--- src/rtl/pixel_window_cache.sv ---
// WIN x WIN per-channel pixel neighbourhood cache centred on the requested pixel.
// Columns come from a pipelined line-buffer read port; off-line columns are replicated or zeroed.
module pixel_window_cache #(
    parameter int WIN       = 3,
    parameter int NCH       = 3,
    parameter int DW        = 8,
    parameter int AW        = 8,
    parameter int LINE_W    = 240,
    parameter int RD_LAT    = 1,
    parameter int EDGE_MODE = 0
) (
    input  logic                      pxlClk,
    input  logic                      rst,
    input  logic [AW-1:0]             curPxlCnt,
    input  logic                      lineChange,
    input  logic [WIN*NCH*DW-1:0]     colIn,
    output logic [AW-1:0]             rdAddr,
    output logic                      rdEn,
    output logic [WIN*WIN*NCH*DW-1:0] win,
    output logic [AW-1:0]             centerPxl,
    output logic                      valid,
    output logic                      busy,
    output logic                      overrun,
    output logic [1:0]                fsm_state
);

    localparam int HALF = WIN / 2;
    localparam int CW   = WIN * NCH * DW;
    localparam int KW   = $clog2(WIN + 1);
    localparam int IW   = AW + 2;
    localparam logic signed [IW-1:0] HALF_S = IW'(HALF);
    localparam logic signed [IW-1:0] STEP_S = IW'(HALF + 1);
    localparam logic signed [IW-1:0] LAST_S = IW'(LINE_W - 1);

    typedef enum logic [1:0] {IDLE, FILL, RUN, STEP} state_t;

    state_t        state;
    logic [CW-1:0] cols [WIN];
    logic [AW-1:0] fill_c;
    logic [AW-1:0] prev_cur;
    logic [KW-1:0] issue_k;

    // Stage 0 is the issue itself; stage RD_LAT lines up with the returning colIn.
    logic          pipe_v   [RD_LAT+1];
    logic [KW-1:0] pipe_k   [RD_LAT+1];
    logic          pipe_oor [RD_LAT+1];

    logic                 cur_in_range;
    logic                 start_fill;
    logic                 advance;
    logic                 do_issue;
    logic                 issue_oor;
    logic [AW-1:0]        fill_target;
    logic [AW-1:0]        issue_addr;
    logic [KW-1:0]        issue_slot;
    logic signed [IW-1:0] issue_idx;
    logic [CW-1:0]        land_data;

    assign rdEn      = pipe_v[0];
    assign fsm_state = state;

    always_comb begin
        cur_in_range = ({1'b0, curPxlCnt} < (AW+1)'(LINE_W));
        start_fill   = 1'b0;
        advance      = 1'b0;
        fill_target  = fill_c;
        if (lineChange) begin
            start_fill  = 1'b1;
            fill_target = '0;
        end else if (state == RUN && cur_in_range && curPxlCnt != centerPxl) begin
            if ({1'b0, curPxlCnt} == {1'b0, centerPxl} + 1'b1) begin
                advance = 1'b1;
            end else begin
                start_fill  = 1'b1;
                fill_target = curPxlCnt;
            end
        end

        do_issue   = 1'b1;
        issue_slot = '0;
        issue_idx  = $signed({2'b00, fill_target}) - HALF_S;
        if (start_fill) begin
            issue_slot = '0;
        end else if (advance) begin
            issue_slot = KW'(WIN - 1);
            issue_idx  = $signed({2'b00, centerPxl}) + STEP_S;
        end else if (state == FILL && issue_k < KW'(WIN)) begin
            issue_slot = issue_k;
            issue_idx  = $signed({2'b00, fill_c}) - HALF_S + $signed(IW'(issue_k));
        end else begin
            do_issue = 1'b0;
        end

        // Clamping the address is what makes replication work; the tag is only honoured in zero mode.
        issue_oor  = 1'b0;
        issue_addr = issue_idx[AW-1:0];
        if (issue_idx[IW-1]) begin
            issue_addr = '0;
            issue_oor  = 1'b1;
        end else if (issue_idx > LAST_S) begin
            issue_addr = AW'(LINE_W - 1);
            issue_oor  = 1'b1;
        end
        if (EDGE_MODE == 0) issue_oor = 1'b0;

        land_data = pipe_oor[RD_LAT] ? '0 : colIn;
    end

    always_comb begin
        win = '0;
        for (int r = 0; r < WIN; r++) begin
            for (int k = 0; k < WIN; k++) begin
                win[((r*WIN+k)*NCH*DW) +: NCH*DW] = cols[k][(r*NCH*DW) +: NCH*DW];
            end
        end
    end

    always_ff @(posedge pxlClk) begin
        if (rst) begin
            state     <= IDLE;
            rdAddr    <= '0;
            centerPxl <= '0;
            valid     <= 1'b0;
            busy      <= 1'b0;
            overrun   <= 1'b0;
            fill_c    <= '0;
            prev_cur  <= '0;
            issue_k   <= '0;
            for (int k = 0; k < WIN; k++) cols[k] <= '0;
            for (int j = 0; j <= RD_LAT; j++) begin
                pipe_v[j]   <= 1'b0;
                pipe_k[j]   <= '0;
                pipe_oor[j] <= 1'b0;
            end
        end else begin
            prev_cur <= curPxlCnt;
            if (busy && curPxlCnt != prev_cur) overrun <= 1'b1;

            pipe_v[0]   <= do_issue;
            pipe_k[0]   <= issue_slot;
            pipe_oor[0] <= issue_oor;
            if (do_issue) rdAddr <= issue_addr;
            // A line change kills every read already in flight.
            for (int j = 1; j <= RD_LAT; j++) begin
                pipe_v[j]   <= pipe_v[j-1] && !lineChange;
                pipe_k[j]   <= pipe_k[j-1];
                pipe_oor[j] <= pipe_oor[j-1];
            end

            if (start_fill) begin
                state   <= FILL;
                fill_c  <= fill_target;
                issue_k <= KW'(1);
                busy    <= 1'b1;
                valid   <= 1'b0;
            end else if (advance) begin
                state <= STEP;
                busy  <= 1'b1;
            end else begin
                if (state == FILL && do_issue) issue_k <= issue_k + KW'(1);
                if (pipe_v[RD_LAT]) begin
                    if (state == FILL) begin
                        cols[pipe_k[RD_LAT]] <= land_data;
                        if (pipe_k[RD_LAT] == KW'(WIN - 1)) begin
                            state     <= RUN;
                            busy      <= 1'b0;
                            valid     <= 1'b1;
                            centerPxl <= fill_c;
                        end
                    end else if (state == STEP) begin
                        // Shift and centre update share one edge so the window never looks half-moved.
                        for (int k = 0; k < WIN - 1; k++) cols[k] <= cols[k+1];
                        cols[WIN-1] <= land_data;
                        centerPxl   <= centerPxl + 1'b1;
                        busy        <= 1'b0;
                        state       <= RUN;
                    end
                end
            end
        end
    end

endmodule

--- config.mk ---
export PLATFORM = asap7
export DESIGN_NAME = pixel_window_cache
export DESIGN_NICKNAME = d
export VERILOG_FILES = /design/src/rtl/pixel_window_cache.sv
export SDC_FILE = /design/constraint.sdc
export NUM_CORES = 1
export LEC_CHECK = 0
export BUFFER_PORTS_ARGS = -buffer_cell BUFx2_ASAP7_75t_R
export CORE_MARGIN = 1.2
export CORE_UTILIZATION = 49
export CORNER = TC
export CTS_BUF_LIST = BUFx16f_ASAP7_75t_R
export DETAILED_ROUTE_END_ITERATION = 6
export PLACE_DENSITY_LB_ADDON = 0.3
export SYNTH_ARGS = -nofsm -noshare
export SYNTH_HDL_FRONTEND = slang
export SYNTH_SLANG_ARGS = --single-unit
--- constraint.sdc ---
# times in ps, capacitances in fF
create_clock -name pxlClk -period 590 [get_ports pxlClk]
set_clock_uncertainty 15 [all_clocks]
set_input_delay 59 -clock pxlClk [delete_from_list [all_inputs] [get_ports pxlClk]]
set_output_delay 59 -clock pxlClk [all_outputs]
set_load 1 [all_outputs]
==> results of run 1 <==
-- per-layer routing --
layer | vias to the layer above | global-route usage | share of wire
M1 | 5312 | - | -
M2 | 7603 | 0.274 | 0.34
M7 | - | 0 | 0
M5 | 2 | 0.0281 | 0.040
M6 | 0 | 0 | 0.00065
M3 | 1415 | 0.235 | 0.46
M4 | 191 | 0.0354 | 0.16
-- worst max-delay path: cells and delay by family (launching register included) --
kind | cells | cell delay [ps]
flops | 1 | 72
xor+xnor | 1 | 36
compound gates | 4 | 152
simple gates | 6 | 277
-- worst max-delay path by stage --
| stage | start | endpoint | slack, ps |
|---|---|---|---|
| after floorplan | centerPxl[4] | rdAddr[1] | 50 |
| after global placement | centerPxl[3] | rdAddr[1] | 32 |
| after detailed placement | centerPxl[3] | rdAddr[1] | 24 |
| after CTS | centerPxl[3] | rdAddr[1] | 25 |
| after global routing | centerPxl[3] | rdAddr[1] | 8 |
| final | centerPxl[3] | rdAddr[1] | 21 |
-- report_power, final --
part | switching (mW) | internal, mW
Combinational | 0.0373 | 0.0349
Clock | 0.183 | 0.214
Sequential | 0.00192 | 0.526
-- metrics by stage --
stage / setup WS (ps) / power, mW / area, sq um / std cells
after floorplan: 50.2 / 0.589 / 172 / 1299
after global placement: 31.5 / 0.610 / 195 / 1673
after detailed placement: 24.1 / 0.610 / 195 / 1673
after CTS: 24.8 / 1.00 / 206 / 1770
after global routing: 8.38 / 1.02 / 206 / 1770
final: 20.8 / 0.998 / 206 / 1770
-- logic make-up (layout without fill, tap and decap cells) --
kind of cell,count (synthesis),in the layout,synth area share
simple gates,293,293,0.155
xor+xnor,34,34,0.0316
compound gates,341,341,0.258
fa+ha+maj,1,1,0.00118
buf+inv,370,705,0.114
flops,260,260,0.440
-- area by class of cell --
class                   count  area, sq um
clock buffers              18         5.77
clock inverters             7        0.423
fillers                  1690          137
inverters                 257         11.2
multi-input cells         669         76.9
flip-flops and latches    260         75.8
well taps                 136         3.97
repair buffers            423         32.3
-- cells in the mapped netlist (all sizes together) --
master | n | area (sq um)
DFFHQN | 260 | 75.8
INV | 257 | 11.2
AO221 | 157 | 22.9
AND3 | 149 | 13.0
BUF | 113 | 8.50
AO32 | 86 | 10.0
AND2 | 39 | 3.41
AO21 | 31 | 2.71
OA21 | 23 | 2.35
NOR2 | 21 | 1.84
OR3 | 21 | 1.84
XNOR2 | 20 | 3.21
XOR2 | 14 | 2.25
AND4 | 12 | 1.22
OR4 | 12 | 1.22
NAND2 | 11 | 0.962
OA211 | 10 | 1.17
OR2 | 9 | 0.787
OR5 | 8 | 0.933
OAI21 | 7 | 0.816
AND5 | 6 | 0.700
AOI21 | 6 | 0.700
AOI211 | 5 | 0.875
AOI221 | 4 | 0.816
AOI22 | 3 | 0.437
NOR3 | 3 | 0.481
OAI22 | 3 | 0.437
AO211 | 2 | 0.467
AO31 | 2 | 0.467
NAND3 | 2 | 0.321
FA | 1 | 0.204
OA22 | 1 | 0.146
OA31 | 1 | 0.219
-- state kept, by name, indices dropped and copies added, names as in the netlist --
name       count
fsm_state      1
cols         216
prev_cur       8
pipe_k         4
overrun        1
issue_k        2
rdAddr         8
fill_c         8
pipe_v         2
centerPxl      8
valid          1
busy           1
==> impl_metrics.py, run 1 <==
metrics = {
    "clock_network": {
        "ctsHoldBuffers": 72,
        "cts_buffer_depth": 3,
        "clk_pin_slew_ps": 19,
        "htreeDepth": 1,
        "cts_sinks": 260,
        "clock-root-buffer": "BUFx16f",
        "clk_latency_ps": 69,
        "cts_made_buffers": 15,
        "cts_tree": "built",
        "cts_setup_buffers": 0,
        "cts_resized": 0,
    },
    "sta": {
        "whs_ps": 4.52,
        "worst_slew_pin_slew_ps": 162,
        "slew_viol_final": 0,
        "fin_crit_ps": 569,
        "max_freq_ghz": 1.76,
        "rsz0062_at_grt": "no",
        "finalSetupViolCount": 0,
        "timing.slew.headroom": 0.495,
        "finalCritPeriodShare": 0.965,
        "hold_viol_final": 0,
        "setup_tns_ps": 0,
    },
    "power_and_ir_drop": {
        "ir_worst_vdd_uv": 2490,
        "power_density_mw_per_mm2": 4830,
        "p_leak_nw": 203,
    },
    "route": {
        "route.detailed.drc": 0,
        "detail_route.vias_per_cell": 8.21,
        "drt_iter0_drc": 643,
        "num_vias": 14500,
        "m4WireLength_um": 721,
        "first_pass_iters": 5,
        "wl_um": 4610,
        "ant_nets": 0,
        "m3_length_um": 2140,
        "wl_per_cell_um": 2.61,
        "wl_m2_um": 1560,
    },
    "worst_hold_path": {
        "holdCritPathClass": "in -> reg",
        "hp-start": "curPxlCnt[3]",
        "worst_hold_path.endpoint": "prev_cur[3]",
        "worstHoldPathCells": 2,
    },
    "cells_and_area": {
        "final_common_cell": "BUFx2",
        "finalNetCount": 1710,
        "n_antenna_cell": 0,
        "syn2layout_area_growth_pct": 19.7,
        "drive_gt1_frac": 0.348,
        "fin_util": 0.602,
        "final_cell_mix": "BUFx2, DFFHQNx1, INVx1",
    },
    "die": {
        "rows": 68,
        "boundaryPins": 321,
        "die_x_um": 21.2,
        "start_util": 0.503,
        "core_sq_um": 343,
        "dieArea_sq_um": 448,
        "die_h_um": 21.2,
    },
    "worst_setup_path": {
        "slowest_delay_ps": 72,
        "cp_cell_sequence": "OR5x1 -> OR3x1 -> XOR2x2 -> OR4x1 -> AO221x1 -> OR4x1 -> OR4x1 -> OA211x2 -> OA31x2 -> NOR2x1 -> OA211x2",
        "cp-end-kind": "flop",
        "cp_slowest_cell": "DFFHQNx1",
        "startpoint_type": "flop",
        "reg2regPathDepth": 11,
        "critPathKind": "reg -> reg",
        "crit_arrival_ps": 609,
        "timing.rr.start": "centerPxl[3]",
        "crit_path_frequent_cell": "OR4x1",
        "path_max_fanout": 12,
        "rrSetupSlack_ps": 21,
        "cp_data_required_time_ps": 630,
        "worstReg2RegEnd": "rdAddr[1]",
    },
    "synth": {
        "synth_area_sq_um": 172,
        "avgSynthCellArea_sq_um": 0.133,
        "synth_cell_types": 35,
        "ys_ff_latch": 260,
        "yosysSeqAreaShare": 0.440,
        "yosys_warnings": 1,
        "syn_nets": 1383,
        "syn-instance-count": 1299,
    },
    "placed_design": {
        "port_buffers": 320,
        "place_hpwl_um": 3170,
        "gp_congestion": 0.615,
    },
    "grt": {
        "grt_pass1_vias": 12700,
        "grt_max_degree": 80,
        "grt_usage": 0.118,
        "gr-total-overflow": 0,
        "grt_pass1_wl_um": 6980,
    },
    "run_status": {
        "outcome": "complete, no violations",
    },
    "run": {
        "maxCapViolations": 0,
    },
}
(Power assumes the default switching activity.)
==> inputs of run 2 (changes only) <==
GPL_TIMING_DRIVEN = 0   (was default)
clock period = 630 ps   (was 590 ps; I/O delays follow)
==> impl_metrics.py, run 2 (synthesis results as in run 1) <==
metrics = {
    "cells_and_area": {
        "final_cells": 1831,
        "fillers": 1822,
        "fin_util": 0.611,
        "fin_area_sq_um": 210,
        "largest_reg_flops": 216,
        "finalNetCount": 1772,
        "final_common_cell": "BUFx2",
        "largest-register": "cols",
        "drive_gt1_frac": 0.370,
        "final_cell_mix": "BUFx2, INVx1, DFFHQNx1",
        "syn2layout_area_growth_pct": 21.6,
        "n_antenna_cell": 0,
    },
    "worst_setup_path": {
        "cp-end-kind": "flop",
        "cp_slowest_cell": "AND5x1",
        "slowest_delay_ps": 75,
        "path_max_fanout": 10,
        "crit_path_frequent_cell": "BUFx2",
        "critPathKind": "reg -> reg",
        "cp_top_family": "simple AND/OR/NAND/NOR gates",
        "cp_data_required_time_ps": 671,
        "crit_arrival_ps": 643,
        "path_buf_inv": 4,
        "startpoint_type": "flop",
        "cp_cell_sequence": "BUFx6f -> OR5x1 -> BUFx2 -> XOR2x2 -> AOI211x1 -> OR5x1 -> NAND2x1 -> BUFx2 -> AND2x2 -> AND5x1 -> BUFx2 -> AO221x1 -> OA21x2",
    },
    "sta": {
        "worst_slew_pin_slew_ps": 101,
        "finalCritPeriodShare": 0.956,
        "max_freq_ghz": 1.66,
        "rsz0062_at_grt": "no",
        "timing.slew.headroom": 0.684,
        "hold_viol_final": 0,
        "fin_crit_ps": 602,
        "finalSetupViolCount": 0,
        "setup_tns_ps": 0,
        "slew_viol_final": 0,
        "worst_slack_ps": 27.8,
    },
    "run_status": {
        "outcome": "complete, no violations",
    },
    "grt": {
        "grt_usage": 0.127,
        "use_m4": 0.0441,
        "grt_busiest_layer": "M2",
        "gr-total-overflow": 0,
        "use_m2": 0.293,
        "use_m3": 0.251,
        "grt_max_degree": 23,
        "grt_pass1_vias": 13000,
        "grt_pass1_wl_um": 7390,
    },
    "clock_network": {
        "clk_pin_slew_ps": 17,
        "htreeDepth": 1,
        "cts_buffer_depth": 3,
        "cts_sinks": 260,
        "clk_latency_ps": 72,
        "cts_setup_buffers": 0,
        "cts_made_buffers": 16,
        "clock-root-buffer": "BUFx16f",
        "cts_tree": "built",
    },
    "die": {
        "dieArea_sq_um": 448,
        "start_util": 0.503,
        "boundaryPins": 321,
        "die_x_um": 21.2,
        "core_sq_um": 343,
        "rows": 68,
        "die_h_um": 21.2,
    },
    "route": {
        "ant_nets": 0,
        "wl_um": 5020,
        "detail_route.vias_per_cell": 8.23,
        "route.detailed.drc": 0,
        "num_vias": 15100,
        "drt_iter0_drc": 638,
        "first_pass_iters": 4,
        "wl_per_cell_um": 2.74,
    },
    "run": {
        "maxCapViolations": 0,
    },
    "placed_design": {
        "port_buffers": 317,
        "dpl_cell_area_sq_um": 200,
        "place_hpwl_um": 3720,
        "dp_cells": 1752,
        "gp_congestion": 0.601,
        "dpl_worst_slack_ps": 30.8,
    },
    "power_and_ir_drop": {
        "p_leak_nw": 206,
        "power_density_mw_per_mm2": 4450,
        "ir_worst_vdd_uv": 2140,
    },
    "worst_hold_path": {
        "holdCritPathClass": "in -> reg",
    },
}
## run 2: changes by cell type in the layout (fill, tap and decap cells not counted), sizes merged
cell / before / now
BUF: 441 / 501
CKINVDC: 0 / 1
## run 2: metal layers
layer | wire length (um) | up-vias | part of all wire
M1 | - | 5435 | -
M2 | 1760 | 7992 | 0.35
M3 | 2310 | 1412 | 0.46
M4 | 723 | 228 | 0.14
M5 | 220 | 4 | 0.044
M6 | 6 | 0 | 0.0012
M7 | 0 | - | 0
## run 2: final timing paths
kind / cells after the start / start / to / slack [ps]
max: 13 / centerPxl[4] / cols[1][62] / 28
min: 2 / colIn[14] / cols[2][14] / 1
max reg2reg: 13 / centerPxl[4] / cols[1][62] / 28
min reg2reg: 1 / pipe_k[0][0] / pipe_k[0][2] / 33
## run 2: cell type report
| type | count | area [sq um] | area share |
|---|---|---|---|
| plain buffers | 113 | 8.50 | 0.0405 |
| clock buffers | 17 | 5.45 | 0.0260 |
| clock inverters | 8 | 0.729 | 0.00348 |
| inverters | 257 | 11.2 | 0.0536 |
| multi-input cells | 669 | 76.9 | 0.367 |
| flip-flops and latches | 260 | 75.8 | 0.362 |
| well taps | 136 | 3.97 | 0.0189 |
| repair buffers | 371 | 27.0 | 0.129 |
## run 2: through the flow
step | hold WS, ps | total power, mW
after CTS | 0.00826 | 0.931
after detailed placement | 34.5 | 0.575
after global placement | 34.9 | 0.574
after floorplan | 33.9 | 0.552
final | 1.50 | 0.932
after global routing | 0.0299 | 0.948
## run 2: timing repair
item	CTS	global route
gates resized for setup	0	0
hold buffers	44	10
hold endpoints to repair	53	10
## run 2: report_power, final
| group | internal (mW) | leakage (nW) | switching, mW |
|---|---|---|---|
| sequential | 0.494 | 57.0 | 0.00182 |
| combinational | 0.0329 | 139 | 0.0360 |
| clock | 0.191 | 9.27 | 0.177 |
| total | 0.718 | 206 | 0.214 |
==> inputs of run 3 (changes only) <==
SETUP_SLACK_MARGIN = 50.0   (was default)
==> impl_metrics.py, run 3 (synthesis results as in run 1) <==
metrics = {
    "placed_design": {
        "port_buffers": 317,
        "gp_congestion": 0.601,
        "place_hpwl_um": 3720,
        "dpl_worst_slack_ps": 30.8,
    },
    "die": {
        "die_x_um": 21.2,
        "dieArea_sq_um": 448,
        "die_h_um": 21.2,
        "core_sq_um": 343,
        "boundaryPins": 321,
        "rows": 68,
        "start_util": 0.503,
    },
    "sta": {
        "finalSetupViolCount": 0,
        "finalCritPeriodShare": 0.896,
        "fin_crit_ps": 565,
        "setup_tns_ps": 0,
        "whs_ps": 1.67,
        "worst_slack_ps": 65.3,
        "hold_viol_final": 0,
        "worst_slew_pin_slew_ps": 87.6,
        "rsz0062_at_grt": "no",
        "slew_viol_final": 0,
        "timing.slew.headroom": 0.726,
        "max_freq_ghz": 1.77,
    },
    "worst_setup_path": {
        "critPathKind": "reg -> reg",
        "cp-end-kind": "flop",
        "crit_arrival_ps": 613,
        "cp_data_required_time_ps": 679,
        "slowest_delay_ps": 54,
        "path_buf_inv": 4,
        "cp_slowest_cell": "OR4x1",
        "startpoint_type": "flop",
        "cp_top_family": "compound AO/OA/AOI/OAI gates",
        "cp_cell_sequence": "BUFx6f -> OR5x1 -> BUFx3 -> XOR2x2 -> AOI211x1 -> OR4x1 -> BUFx6f -> AOI21x1 -> AOI211x1 -> BUFx3 -> AO31x2 -> OA211x2 -> OA31x2 -> OR2x2 -> AO32x1",
        "path_max_fanout": 10,
    },
    "route": {
        "detail_route.vias_per_cell": 8.18,
        "wl_um": 5030,
        "drt_iter0_drc": 628,
        "first_pass_iters": 4,
        "ant_nets": 0,
        "route.detailed.drc": 0,
        "wl_per_cell_um": 2.74,
        "num_vias": 15000,
    },
    "run_status": {
        "outcome": "complete, no violations",
    },
    "cells_and_area": {
        "fin_util": 0.614,
        "fillers": 1817,
        "largest_reg_flops": 216,
        "syn2layout_area_growth_pct": 22.0,
        "final_cell_mix": "BUFx2, INVx1, DFFHQNx1",
        "finalNetCount": 1776,
        "drive_gt1_frac": 0.374,
        "final_common_cell": "BUFx2",
        "largest-register": "cols",
        "n_antenna_cell": 0,
    },
    "worst_hold_path": {
        "holdCritPathClass": "in -> reg",
    },
    "grt": {
        "grt_pass1_vias": 13000,
        "grt_max_degree": 23,
        "grt_pass1_wl_um": 7390,
        "gr-total-overflow": 0,
        "grt_usage": 0.127,
    },
    "power_and_ir_drop": {
        "p_leak_nw": 207,
        "ir_worst_vdd_uv": 2130,
        "p_int_mw": 0.718,
        "combPwrFrac": 0.074,
        "clockPowerShare": 0.394,
        "netSwitchingFraction": 0.230,
        "power_density_mw_per_mm2": 4430,
        "total_power_mw": 0.933,
        "power.switching_mw": 0.215,
        "power_frac_seq": 0.531,
    },
    "clock_network": {
        "htreeDepth": 1,
        "clk_pin_slew_ps": 17,
        "clock-root-buffer": "BUFx16f",
        "cts_buffer_depth": 3,
        "clk_latency_ps": 72,
        "cts_tree": "built",
        "cts_made_buffers": 16,
        "cts_sinks": 260,
    },
    "run": {
        "maxCapViolations": 0,
    },
}
run 3: through the flow:
step	area (sq um)	std cells
2_1_floorplan	172	1299
3_3_place_gp	200	1752
3_5_place_dp	200	1752
4_1_cts	209	1821
5_1_grt	211	1835
6_report	211	1835
run 3: power by group through the flow:
stage / logic, mW / registers (mW) / clock network [mW]
after global placement: 0.0618 / 0.512 / 0
final: 0.0694 / 0.496 / 0.368
after floorplan: 0.0401 / 0.512 / 0
after CTS: 0.0674 / 0.497 / 0.367
after global routing: 0.0723 / 0.495 / 0.381
after detailed placement: 0.0624 / 0.512 / 0
run 3: cell type report:
type / instances / area [sq um] / area share
Inverter: 257 / 11.2 / 0.0534
Timing Repair Buffer: 375 / 27.4 / 0.130
Clock buffer: 17 / 5.45 / 0.0259
Multi-Input combinational cell: 669 / 77.4 / 0.368
Tap cell: 136 / 3.97 / 0.0188
Sequential cell: 260 / 75.8 / 0.360
Buffer: 113 / 8.54 / 0.0406
Clock inverter: 8 / 0.729 / 0.00346
run 3: routing by layer:
metal | GRT usage | up-vias | share of wire | routed length, um
M3 | 0.251 | 1431 | 0.46 | 2320
M7 | 0 | - | 0 | 0
M5 | 0.0335 | 0 | 0.044 | 219
M4 | 0.0441 | 220 | 0.15 | 745
M1 | - | 5443 | - | -
M6 | 0 | 0 | 0 | 0
M2 | 0.293 | 7918 | 0.35 | 1750
run 3: what timing repair did:
| action | in CTS | in global routing |
|---|---|---|
| hold buffers | 44 | 10 |
| setup buffers | 0 | 4 |
| gates resized for setup | 2 | 6 |
| pin swaps | 0 | 4 |
| endpoints found under the setup margin | 120 | 111 |
| endpoints found under the hold margin | 53 | 10 |
run 3: path summary, 6_finish.rpt:
check             cells past startpoint           end    startpoint  slack [ps]
hold / removal                        2   cols[2][14]     colIn[14]           2
setup reg to reg                     15     rdAddr[4]  centerPxl[4]          65
hold reg to reg                       1  pipe_k[0][2]  pipe_k[0][0]          34
setup / recovery                     15     rdAddr[4]  centerPxl[4]          65
